$ cat src/rtl/fetch_ctrl_pkg.sv
// Shared core definitions: run-state encoding, word width and the IF/ID register layout.
package core_pkg;
    localparam int WORD_W = 32;
    localparam logic [WORD_W-1:0] HALT_WORD_DEF = 32'h0000_000C;

    typedef enum logic [1:0] {
        ST_IDLE   = 2'd0,
        ST_RUN    = 2'd1,
        ST_HALTED = 2'd2,
        ST_FAULT  = 2'd3
    } run_state_e;

    typedef struct packed {
        logic              valid;
        logic [WORD_W-1:0] instr;
        logic [WORD_W-1:0] pc_plus4;
    } ifid_t;
endpackage

$ cat src/rtl/fetch_ctrl_if.sv
// Fetch-side bus: instruction memory port, hazard/redirect inputs and IF/ID outputs.
interface fetch_ctrl_if;
    import core_pkg::*;

    logic [WORD_W-1:0] imem_addr;
    logic [WORD_W-1:0] imem_rdata;
    logic              stall;
    logic              redirect_valid;
    logic [WORD_W-1:0] redirect_pc;
    logic              ifid_valid;
    logic [WORD_W-1:0] ifid_instr;
    logic [WORD_W-1:0] ifid_pc_plus4;

    modport master (
        output imem_addr, ifid_valid, ifid_instr, ifid_pc_plus4,
        input  imem_rdata, stall, redirect_valid, redirect_pc
    );

    modport slave (
        input  imem_addr, ifid_valid, ifid_instr, ifid_pc_plus4,
        output imem_rdata, stall, redirect_valid, redirect_pc
    );
endinterface

$ cat src/rtl/fetch_ctrl_pc_check.sv
// Combinational PC sanity check: flags misaligned or out-of-memory byte addresses.
module pc_check
    import core_pkg::*;
#(
    parameter int IMEM_WORDS = 1024
) (
    input  logic [WORD_W-1:0] pc,
    output logic              bad
);
    assign bad = (pc[1:0] != 2'b00) || ((pc >> 2) >= WORD_W'(IMEM_WORDS));
endmodule

$ cat src/rtl/fetch_ctrl.sv
// Instruction-fetch sequencer: owns the PC, loads IF/ID and runs start/stop control.
//   state  | meaning
//   IDLE   | out of reset, waiting for start
//   RUN    | fetching one word per unstalled cycle
//   HALTED | stopped by halt_req or a syscall word; start resumes at held pc
//   FAULT  | bad pc or redirect target; left only through rst_n
module fetch_ctrl
    import core_pkg::*;
#(
    parameter logic [WORD_W-1:0] RESET_PC   = 32'h0000_0000,
    parameter int                IMEM_WORDS = 1024,
    parameter logic [WORD_W-1:0] HALT_WORD  = HALT_WORD_DEF
) (
    input  logic               clk,
    input  logic               rst_n,
    input  logic               start,
    input  logic               halt_req,
    fetch_ctrl_if.master       bus,
    output logic [1:0]         state,
    output logic               fault,
    output logic [WORD_W-1:0]  fetch_count
);
    run_state_e        state_q, state_d;
    logic [WORD_W-1:0] pc_q, pc_d;
    ifid_t             ifid_q, ifid_d;
    logic              fault_q, fault_d;
    logic [WORD_W-1:0] count_q, count_d;
    logic [WORD_W-1:0] pc_plus4;
    logic              pc_bad, tgt_bad;

    pc_check #(.IMEM_WORDS(IMEM_WORDS)) u_chk_pc (
        .pc  (pc_q),
        .bad (pc_bad)
    );

    pc_check #(.IMEM_WORDS(IMEM_WORDS)) u_chk_tgt (
        .pc  (bus.redirect_pc),
        .bad (tgt_bad)
    );

    assign pc_plus4 = pc_q + WORD_W'(4);

    always_comb begin
        state_d = state_q;
        pc_d    = pc_q;
        ifid_d  = ifid_q;
        fault_d = fault_q;
        count_d = count_q;
        case (state_q)
            ST_IDLE: begin
                if (start) begin
                    state_d = ST_RUN;
                    pc_d    = RESET_PC;
                end
            end
            ST_RUN: begin
                if (pc_bad || (bus.redirect_valid && tgt_bad)) begin
                    state_d      = ST_FAULT;
                    fault_d      = 1'b1;
                    ifid_d.valid = 1'b0;
                end else if (halt_req) begin
                    state_d      = ST_HALTED;
                    ifid_d.valid = 1'b0;
                end else if (bus.redirect_valid) begin
                    // Redirect wins over stall: the wrong-path word is flushed as a bubble.
                    pc_d         = bus.redirect_pc;
                    ifid_d.valid = 1'b0;
                end else if (!bus.stall) begin
                    ifid_d  = '{valid: 1'b1, instr: bus.imem_rdata, pc_plus4: pc_plus4};
                    pc_d    = pc_plus4;
                    count_d = count_q + WORD_W'(1);
                    if (bus.imem_rdata == HALT_WORD) state_d = ST_HALTED;
                end
            end
            ST_HALTED: begin
                ifid_d.valid = 1'b0;
                if (start && !halt_req) state_d = ST_RUN;
            end
            default: begin
                state_d = state_q;
            end
        endcase
    end

    always_ff @(posedge clk or negedge rst_n) begin
        if (!rst_n) begin
            state_q <= ST_IDLE;
            pc_q    <= RESET_PC;
            ifid_q  <= '0;
            fault_q <= 1'b0;
            count_q <= '0;
        end else begin
            state_q <= state_d;
            pc_q    <= pc_d;
            ifid_q  <= ifid_d;
            fault_q <= fault_d;
            count_q <= count_d;
        end
    end

    assign bus.imem_addr     = pc_q;
    assign bus.ifid_valid    = ifid_q.valid;
    assign bus.ifid_instr    = ifid_q.instr;
    assign bus.ifid_pc_plus4 = ifid_q.pc_plus4;
    assign state             = state_q;
    assign fault             = fault_q;
    assign fetch_count       = count_q;
endmodule
$ cat src/flat_wrapper.sv
// flat-port wrapper written by rule: the top's interface ports become plain ports
module fetch_ctrl_flat import core_pkg::*;
#(
    parameter logic [WORD_W-1:0] RESET_PC   = 32'h0000_0000,
    parameter int                IMEM_WORDS = 1024,
    parameter logic [WORD_W-1:0] HALT_WORD  = HALT_WORD_DEF
)
  (clk, rst_n, start, halt_req, state, fault, fetch_count, bus_imem_addr, bus_ifid_valid, bus_ifid_instr, bus_ifid_pc_plus4, bus_imem_rdata, bus_stall, bus_redirect_valid, bus_redirect_pc);
  fetch_ctrl_if bus_i ();
  input  logic clk;
  input  logic rst_n;
  input  logic start;
  input  logic halt_req;
  output logic [1:0] state;
  output logic fault;
  output logic [WORD_W-1:0] fetch_count;
  output wire logic [$bits(bus_i.imem_addr)-1:0] bus_imem_addr;
  output wire logic [$bits(bus_i.ifid_valid)-1:0] bus_ifid_valid;
  output wire logic [$bits(bus_i.ifid_instr)-1:0] bus_ifid_instr;
  output wire logic [$bits(bus_i.ifid_pc_plus4)-1:0] bus_ifid_pc_plus4;
  input wire logic [$bits(bus_i.imem_rdata)-1:0] bus_imem_rdata;
  input wire logic [$bits(bus_i.stall)-1:0] bus_stall;
  input wire logic [$bits(bus_i.redirect_valid)-1:0] bus_redirect_valid;
  input wire logic [$bits(bus_i.redirect_pc)-1:0] bus_redirect_pc;
  assign bus_imem_addr = bus_i.imem_addr;
  assign bus_ifid_valid = bus_i.ifid_valid;
  assign bus_ifid_instr = bus_i.ifid_instr;
  assign bus_ifid_pc_plus4 = bus_i.ifid_pc_plus4;
  assign bus_i.imem_rdata = bus_imem_rdata;
  assign bus_i.stall = bus_stall;
  assign bus_i.redirect_valid = bus_redirect_valid;
  assign bus_i.redirect_pc = bus_redirect_pc;
  fetch_ctrl #(.RESET_PC(RESET_PC), .IMEM_WORDS(IMEM_WORDS), .HALT_WORD(HALT_WORD)) u_core (.clk(clk), .rst_n(rst_n), .start(start), .halt_req(halt_req), .bus(bus_i), .state(state), .fault(fault), .fetch_count(fetch_count));
endmodule
$ cat config.mk
export PLATFORM = ihp-sg13g2
export DESIGN_NAME = fetch_ctrl_flat
export DESIGN_NICKNAME = d
export VERILOG_FILES = /design/src/rtl/fetch_ctrl_pkg.sv /design/src/rtl/fetch_ctrl_if.sv /design/src/rtl/fetch_ctrl_pc_check.sv /design/src/rtl/fetch_ctrl.sv /design/src/flat_wrapper.sv
export SDC_FILE = /design/constraint.sdc
export NUM_CORES = 1
export LEC_CHECK = 0
export ABC_AREA = 0
export BUFFER_PORTS_ARGS = -buffer_cell sg13g2_buf_1
export CORE_MARGIN = 17
export CORE_UTILIZATION = 55
export DETAILED_ROUTE_END_ITERATION = 8
export PLACE_DENSITY = 0.89
export SYNTH_ARGS = -nofsm -noshare
export SYNTH_HDL_FRONTEND = slang
export SYNTH_SLANG_ARGS = --single-unit
$ cat constraint.sdc
create_clock -name clk -period 2.9 [get_ports clk]
set_input_delay 0.58 -clock clk [delete_from_list [all_inputs] [get_ports clk]]
set_output_delay 0.58 -clock clk [all_outputs]
set_load 0.03 [all_outputs]
==> results.json, run 1 <==
{
  "ys_seq_elements": 132,
  "critPathKind": "reg2reg",
  "rr_worst_depth": 7,
  "final_util": 0.702,
  "synth_compound_area_frac": 0.0482,
  "synth_area_mm2": 0.0104,
  "synth.area.top_cells": "dfrbpq_1 (62%), mux2_1 (5.8%), xnor2_1 (4.6%)",
  "cp-start-kind": "flop",
  "fp-row-count": 35,
  "postCtsSetupRepairBufs": 0,
  "cp_max_fo": 8,
  "hold_viol_final": 0,
  "fin_crit_sh": 0.662,
  "diodes": 0,
  "gr-usage-all-layers": 0.100,
  "synthCells": 489,
  "cts_resized": 0,
  "antenna_left": 0,
  "yosys_warnings": 1,
  "wire_per_inst_um": 28.9,
  "taps": 0,
  "numPortBuffers": 201,
  "grt_setup_unrepaired": "no",
  "ys.flop_type": "dfrbpq_1",
  "cp-end-kind": "flop",
  "most-common-layout-cells": "buf_1 (246), dfrbpq_1 (132), and2_1 (51)",
  "initial_core_util": 0.572,
  "die_area_mm2": 0.0293,
  "power.density_mw_per_mm2": 308,
  "io_pins": 202,
  "fp.dieH_um": 171,
  "yosysTopAreaCell": "dfrbpq_1",
  "nNetsFinal": 824,
  "synth_comb_area_leader": "simple AND/OR/NAND/NOR gates",
  "regArea_mm2": 0.00647,
  "drt_iter0_drc": 242,
  "fp.dieW_um": 171,
  "tightest_slew_ns": 0.431,
  "wirelength_mm": 21.8,
  "slew_headroom": 0.828,
  "path_cells": "nor4_2, nand4_1, nor2_2, nand3_1, buf_1, buf_1, mux2_1",
  "tns_ns": 0,
  "num-fill-cells": 763,
  "yosys.area_share.simple": 0.174,
  "irDropWorstVdd_v": 0.00525,
  "status": "complete, but fails checks",
  "clock.fmax_ghz": 0.521,
  "clkSinkCount": 132,
  "drive_above_1_share": 0.0794,
  "clk_pin_slew_ns": 0.04,
  "hold_class": "reg2reg",
  "grt_pass1_wl_mm": 33.7,
  "syn_area_per_cell_um2": 21.2,
  "area_delta_synth_final_pct": 22.7,
  "worst_path_largest_cell_delay_ns": 0.32,
  "first_pass_iters": 4,
  "cts_root_buf": "buf_4",
  "cts-buffers-inserted": 49,
  "netlist.area_leader.share": 0.625,
  "grt_overflow": 0,
  "cts_tree": "done",
  "grt_start_max_net_pins": 17,
  "final.min_clock_period_ns": 1.92,
  "skew_ns": 0.0136,
  "yosysUniqueCellTypes": 34,
  "ctsHoldBuffers": 0,
  "antenna_found_initial": 0,
  "final_common_cell": "buf_1",
  "vias_per_cell": 5.99,
  "p_leak_nw": 427,
  "multi_input_area_mm2": 0.00350,
  "required_ns": 3.20,
  "arrival_ns": 2.21,
  "drc": 0,
  "syn-num-nets": 559,
  "synthMuxAreaShare": 0.0578,
  "cts_max_level": 5,
  "num_vias": 4530,
  "violations": "max-fanout violations",
  "hold_depth": 1,
  "cp_slowest_cell": "nand3_1",
  "place.gp.congestion": 0.617,
  "fin_cells": 756,
  "dpl.hpwl_mm": 17.3,
  "path_common_cell": "buf_1",
  "drv_fanout": 1,
  "clockBufferDepth": 3,
  "synth_seq_area_share": 0.625,
  "maxCapViolations": 0,
  "core_mm2": 0.0181,
  "synth_xor_xnor_area_share": 0.0589,
  "setup_viol": 0,
  "place_inst": 703,
  "final_max_slew_viol_count": 0,
  "insertion_delay_ns": 0.42,
  "grt_pass1_vias": 4862
}
[synth_stat cells, types with 2 or more instances]
cell / n
a21o_1: 7
a21oi_1: 24
and2_1: 51
and3_1: 4
and4_1: 3
buf_1: 16
buf_2: 9
buf_4: 5
buf_8: 2
dfrbpq_1: 132
inv_1: 12
mux2_1: 33
nand2_1: 18
nand2b_1: 2
nand3_1: 15
nand4_1: 15
nor2_1: 28
nor2b_1: 6
nor3_1: 11
nor4_1: 18
nor4_2: 5
o21ai_1: 20
or4_1: 2
xnor2_1: 33
xor2_1: 9
[layout make-up]
cell class,instances,area share
clock buffers,49,0.0674
inverters,12,0.00514
clock inverters,4,0.00171
flip-flops and latches,132,0.509
multi-input cells,313,0.276
repair buffers,246,0.141
[worst max-delay path: cells and delay by family, from the launching register on]
family,cells,cell delay (ns)
mux,1,0.17
flops,1,0.22
simple gates,4,0.98
buf+inv,2,0.42
[state kept, by name, indices dropped and copies added (netlist names)]
register / cells
u_core.bus.ifid_instr: 32
u_core.bus.ifid_valid: 1
u_core.state: 2
u_core.bus.ifid_pc_plus4: 32
u_core.fault: 1
u_core.fetch_count: 32
u_core.bus.imem_addr: 32
[cell families after synthesis]
group                  Yosys count
buffers and inverters           44
AND/OR/NAND/NOR                186
flip-flops                     132
multiplexers                    33
AO/OA/AOI/OAI                   52
XOR/XNOR                        42
[per-stage QoR]
step	setup WS (ns)	instance area, um^2	total power [W]	hold slack [ns]
3_3_place_gp	0.866	11800	0.00261	0.262
3_5_place_dp	0.790	11800	0.00261	0.263
2_1_floorplan	1.24	10400	0.00255	0.258
6_report	0.981	12700	0.00392	0.271
5_1_grt	0.806	12700	0.00402	0.282
4_1_cts	0.959	12700	0.00393	0.274
[path summary, 6_finish.rpt]
kind / start / to / slack [ns]
worst max-delay path: u_core.bus.imem_addr[16]$_DFFE_PN0P_ / u_core.bus.ifid_instr[8]$_DFFE_PN0P_ / 0.98
worst min-delay path: u_core.bus.ifid_pc_plus4[24]$_DFFE_PN0P_ / u_core.bus.ifid_pc_plus4[24]$_DFFE_PN0P_ / 0.27
worst max register to register: u_core.bus.imem_addr[16]$_DFFE_PN0P_ / u_core.bus.ifid_instr[8]$_DFFE_PN0P_ / 0.98
worst min register to register: u_core.bus.ifid_pc_plus4[24]$_DFFE_PN0P_ / u_core.bus.ifid_pc_plus4[24]$_DFFE_PN0P_ / 0.27
max in group asynchronous: rst_n / u_core.fetch_count[26]$_DFFE_PN0P_ / 1.70
min in group asynchronous: rst_n / u_core.bus.ifid_instr[2]$_DFFE_PN0P_ / 0.50
[layer usage]
metal / track usage / wire length [um]
Metal5: 0 / 0
Metal4: 0.000463 / 548
Metal3: 0.166 / 10200
Metal2: 0.243 / 11100
[report_power, final]
part	switching (W)	internal (W)
sequential	0.00000706	0.00247
combinational	0.0000738	0.0000358
clock	0.000509	0.000821
total	0.000590	0.00333
No activity file was read; power rests on OpenSTA's default activity.
==> inputs of run 2 (changes only) <==
CORE_UTILIZATION = 51   (was 55)
PLACE_DENSITY = 0.83   (was 0.89)
clock period = 1.83 ns   (was 2.9 ns; I/O delays follow)
==> results.json, run 2 (synthesis results as in run 1) <==
{
  "gr-usage-all-layers": 0.0979,
  "endpoint": "u_core.bus.ifid_pc_plus4[23]$_DFFE_PN0P_",
  "vias_per_cell": 5.86,
  "most-common-layout-cells": "buf_1 (260), dfrbpq_1 (132), and2_1 (51)",
  "multi_input_area_mm2": 0.00350,
  "fp-row-count": 37,
  "fp.dieH_um": 176,
  "hold_viol_final": 0,
  "status": "complete, but fails checks",
  "setup_viol": 0,
  "tightest_slew_ns": 0.275,
  "first_pass_iters": 5,
  "arrival_ns": 1.94,
  "final_max_slew_viol_count": 0,
  "antenna_left": 0,
  "final.min_clock_period_ns": 1.69,
  "skew_ns": 0.00861,
  "route.metal4.wl_um": 649,
  "slew_headroom": 0.890,
  "drc": 0,
  "wire_per_inst_um": 29.0,
  "area_delta_synth_final_pct": 30.4,
  "regArea_mm2": 0.00647,
  "clk_pin_slew_ns": 0.02,
  "p_leak_nw": 499,
  "place.gp.congestion": 0.623,
  "cp-end-kind": "flop",
  "wirelength_mm": 22.5,
  "cts_tree": "done",
  "hold_class": "in2reg",
  "clkSinkCount": 132,
  "num_vias": 4538,
  "cts_resized": 0,
  "required_ns": 2.08,
  "diodes": 0,
  "violations": "max-fanout violations",
  "dpl.hpwl_mm": 17.8,
  "wl_metal2_mm": 11.8,
  "grt_setup_unrepaired": "no",
  "fin_hold_ws_ns": 0.211,
  "critPathKind": "reg2reg",
  "r2r_setup_slack_ns": 0.14,
  "drv_fanout": 1,
  "taps": 0,
  "crit_start": "u_core.bus.imem_addr[16]$_DFFE_PN0P_",
  "final_common_cell": "buf_1",
  "io_pins": 202,
  "postCtsSetupRepairBufs": 0,
  "core_mm2": 0.0199,
  "nNetsFinal": 842,
  "cts_max_level": 5,
  "tns_ns": 0,
  "r2r-end": "u_core.bus.ifid_pc_plus4[23]$_DFFE_PN0P_",
  "setup_ws_ns": 0.138,
  "drive_above_1_share": 0.0827,
  "cts-buffers-inserted": 49,
  "grt_pass1_wl_mm": 34.5,
  "cts_root_buf": "buf_8",
  "grt_overflow": 0,
  "clockBufferDepth": 3,
  "pre_cts_ws_ns": 0.0380,
  "cp_max_fo": 8,
  "clock.fmax_ghz": 0.591,
  "grt_start_max_net_pins": 17,
  "maxCapViolations": 0,
  "r2r-start": "u_core.bus.imem_addr[16]$_DFFE_PN0P_",
  "antenna_found_initial": 0,
  "fp.dieW_um": 176,
  "die_area_mm2": 0.0311,
  "ctsHoldBuffers": 0,
  "grt_pass1_vias": 4880,
  "insertion_delay_ns": 0.36,
  "power.density_mw_per_mm2": 574,
  "rr_worst_depth": 8,
  "num-fill-cells": 904,
  "drt_iter0_drc": 210,
  "numPortBuffers": 201,
  "irDropWorstVdd_v": 0.00544,
  "route.metal3.wl_mm": 10.0,
  "fin_crit_sh": 0.925,
  "cp-start-kind": "flop",
  "initial_core_util": 0.521
}
-- run 2: cell count changes in the layout (fill, tap and decap cells not counted), sizes merged --
cell / delta
buf: +18
-- run 2: metrics by stage --
stage,util,area [um^2],std cells,total power [W]
finish,0.679,13500,774,0.00774
global route,0.679,13500,774,0.00794
CTS,0.679,13500,774,0.00777
detailed placement,0.603,12000,721,0.00415
global placement,0.603,12000,721,0.00414
floorplan,-,10400,489,0.00403
-- run 2: cell type report --
| class | count | share of cell area |
|---|---|---|
| Sequential cell | 132 | 0.479 |
| Multi-Input combinational cell | 313 | 0.260 |
| Timing Repair Buffer | 264 | 0.144 |
| Clock buffer | 49 | 0.111 |
| Inverter | 12 | 0.00484 |
| Clock inverter | 4 | 0.00161 |
-- run 2: worst min-delay path by stage --
stage / start / to / slack [ns] / depth (start not counted)
final: bus_imem_rdata[16] / u_core.bus.ifid_instr[16]$_DFFE_PN0P_ / 0.21 / 2
after detailed placement: u_core.bus.ifid_pc_plus4[21]$_DFFE_PN0P_ / u_core.bus.ifid_pc_plus4[21]$_DFFE_PN0P_ / 0.26 / 1
after CTS: bus_imem_rdata[26] / u_core.bus.ifid_instr[26]$_DFFE_PN0P_ / 0.19 / 2
after global routing: bus_imem_rdata[16] / u_core.bus.ifid_instr[16]$_DFFE_PN0P_ / 0.19 / 2
after floorplan: u_core.bus.imem_addr[0]$_DFFE_PN0P_ / u_core.bus.imem_addr[0]$_DFFE_PN0P_ / 0.26 / 2
after global placement: u_core.bus.ifid_pc_plus4[31]$_DFFE_PN0P_ / u_core.bus.ifid_pc_plus4[31]$_DFFE_PN0P_ / 0.26 / 1
-- run 2: worst max-delay path, cell delays in order, from the launching register on --
cell and delay [ns]:
dfrbpq_1 0.20, nor4_2 0.15, nand4_1 0.28, nor2_2 0.22, nand3_1 0.15, buf_8 0.12, buf_1 0.16, buf_1 0.18
and2_1 0.11
-- run 2: per-layer routing --
layer   GRT usage  part of all wire
Metal2      0.250              0.52
Metal4    0.00159             0.029
Metal3      0.151              0.45
Metal5          0                 0
-- run 2: power breakdown --
| part | internal [W] | switching, W |
|---|---|---|
| Sequential | 0.00393 | 0.0000104 |
| Combinational | 0.0000586 | 0.000120 |
| Clock | 0.00259 | 0.00103 |
==> inputs of run 3 (changes only) <==
PLACE_DENSITY = 0.8   (was 0.83)
==> results.json, run 3 (synthesis results as in run 1) <==
{
  "place.gp.congestion": 0.629,
  "fp-row-count": 37,
  "io_pins": 202,
  "status": "complete, but fails checks",
  "drive_above_1_share": 0.0934,
  "antenna_found_initial": 0,
  "cp-end-kind": "flop",
  "fp.dieW_um": 176,
  "crit_start": "u_core.bus.imem_addr[23]$_DFFE_PN0P_",
  "route.metal3.wl_mm": 10.0,
  "wl_metal2_mm": 11.9,
  "grt_start_max_net_pins": 17,
  "most-common-layout-cells": "buf_1 (249), dfrbpq_1 (132), and2_1 (51)",
  "skew_ns": 0.00644,
  "highest_layer": "Metal4",
  "arrival_ns": 1.91,
  "required_ns": 2.08,
  "numPortBuffers": 201,
  "power_frac_comb": 0.023,
  "nNetsFinal": 839,
  "vias_per_cell": 5.82,
  "route.metal4.wl_um": 483,
  "intPower_w": 0.00658,
  "num-fill-cells": 895,
  "grt_pass1_wl_mm": 34.9,
  "final_util": 0.681,
  "power_switching_w": 0.00118,
  "clockBufferDepth": 3,
  "wire_per_inst_um": 29.1,
  "drc": 0,
  "core_mm2": 0.0199,
  "min-delay-start": "bus_imem_rdata[0]",
  "num_vias": 4485,
  "cts_resized": 0,
  "cts_root_buf": "buf_8",
  "power.density_mw_per_mm2": 574,
  "grt_overflow": 0,
  "drt_iter0_drc": 177,
  "grt_pass1_vias": 4838,
  "cp_max_fo": 7,
  "hold_depth": 2,
  "clkSinkCount": 132,
  "insertion_delay_ns": 0.36,
  "grt_setup_unrepaired": "no",
  "setup_viol": 0,
  "ctsHoldBuffers": 0,
  "final_max_slew_viol_count": 0,
  "fin_crit_sh": 0.908,
  "p_clk_frac": 0.469,
  "wirelength_mm": 22.4,
  "cts-buffers-inserted": 49,
  "regArea_mm2": 0.00647,
  "gr-usage-all-layers": 0.0986,
  "dpl.hpwl_mm": 17.8,
  "r2r-end": "u_core.fetch_count[13]$_DFFE_PN0P_",
  "tightest_slew_ns": 0.292,
  "antenna_left": 0,
  "irDropWorstVdd_v": 0.00542,
  "p_leak_nw": 500,
  "area_delta_synth_final_pct": 30.6,
  "hold_viol_final": 0,
  "final.min_clock_period_ns": 1.66,
  "clock.fmax_ghz": 0.602,
  "first_pass_iters": 4,
  "clk_pin_slew_ns": 0.03,
  "critPathKind": "reg2reg",
  "r2r-start": "u_core.bus.imem_addr[23]$_DFFE_PN0P_",
  "diodes": 0,
  "drv_fanout": 1,
  "tns_ns": 0,
  "violations": "max-fanout violations",
  "taps": 0,
  "p_seq_frac": 0.508,
  "slew_headroom": 0.884,
  "cp-start-kind": "flop",
  "final_common_cell": "buf_1",
  "r2r_setup_slack_ns": 0.17,
  "fp.dieH_um": 176,
  "initial_core_util": 0.521,
  "rr_worst_depth": 7,
  "die_area_mm2": 0.0311,
  "endpoint": "u_core.fetch_count[13]$_DFFE_PN0P_",
  "hold_class": "in2reg",
  "cts_tree": "done",
  "cts_max_level": 5,
  "postCtsSetupRepairBufs": 0,
  "switching_share": 0.152,
  "maxCapViolations": 0,
  "multi_input_area_mm2": 0.00350
}
run 3: worst min path at each step:
stage / slack [ns] / endpoint
floorplan: 0.26 / u_core.bus.imem_addr[0]$_DFFE_PN0P_
global placement: 0.26 / u_core.bus.ifid_pc_plus4[27]$_DFFE_PN0P_
CTS: 0.19 / u_core.bus.ifid_instr[12]$_DFFE_PN0P_
finish: 0.21 / u_core.bus.ifid_instr[0]$_DFFE_PN0P_
global route: 0.18 / u_core.bus.ifid_instr[12]$_DFFE_PN0P_
detailed placement: 0.26 / u_core.bus.ifid_pc_plus4[24]$_DFFE_PN0P_
run 3: area by class of cell:
class / count / share of cell area
inverters: 12 / 0.00483
clock inverters: 4 / 0.00161
clock buffers: 49 / 0.111
repair buffers: 261 / 0.145
multi-input cells: 313 / 0.259
flip-flops and latches: 132 / 0.478
run 3: worst max-delay path, cell delays in order, from the launching register on:
cell,delay (ns)
dfrbpq_1,0.19
nor4_2,0.16
nand4_1,0.24
nor4_2,0.31
and3_2,0.25
buf_1,0.15
nand3_1,0.13
xnor2_1,0.11
run 3: metal layers:
layer,GRT usage,vias to the layer above
Metal1,-,2352
Metal2,0.249,2042
Metal3,0.155,91
Metal4,0.000870,0
Metal5,0,-
run 3: metrics by stage:
stage	hold slack [ns]	power, W	cell area, um^2	std cells	worst slack [ns]
2_1_floorplan	0.258	0.00403	10400	489	0.344
3_3_place_gp	0.262	0.00414	12000	716	0.142
3_5_place_dp	0.263	0.00415	12000	718	0.0985
4_1_cts	0.185	0.00779	13500	771	0.160
5_1_grt	0.181	0.00796	13500	771	0.0122
6_report	0.206	0.00776	13500	771	0.169
run 3: power by group through the flow:
stage	registers, W	clock network (W)	logic, W
4_1_cts	0.00394	0.00367	0.000183
6_report	0.00394	0.00364	0.000182
3_5_place_dp	0.00397	0	0.000181
3_3_place_gp	0.00397	0	0.000174
2_1_floorplan	0.00399	0	0.0000442
5_1_grt	0.00394	0.00382	0.000198
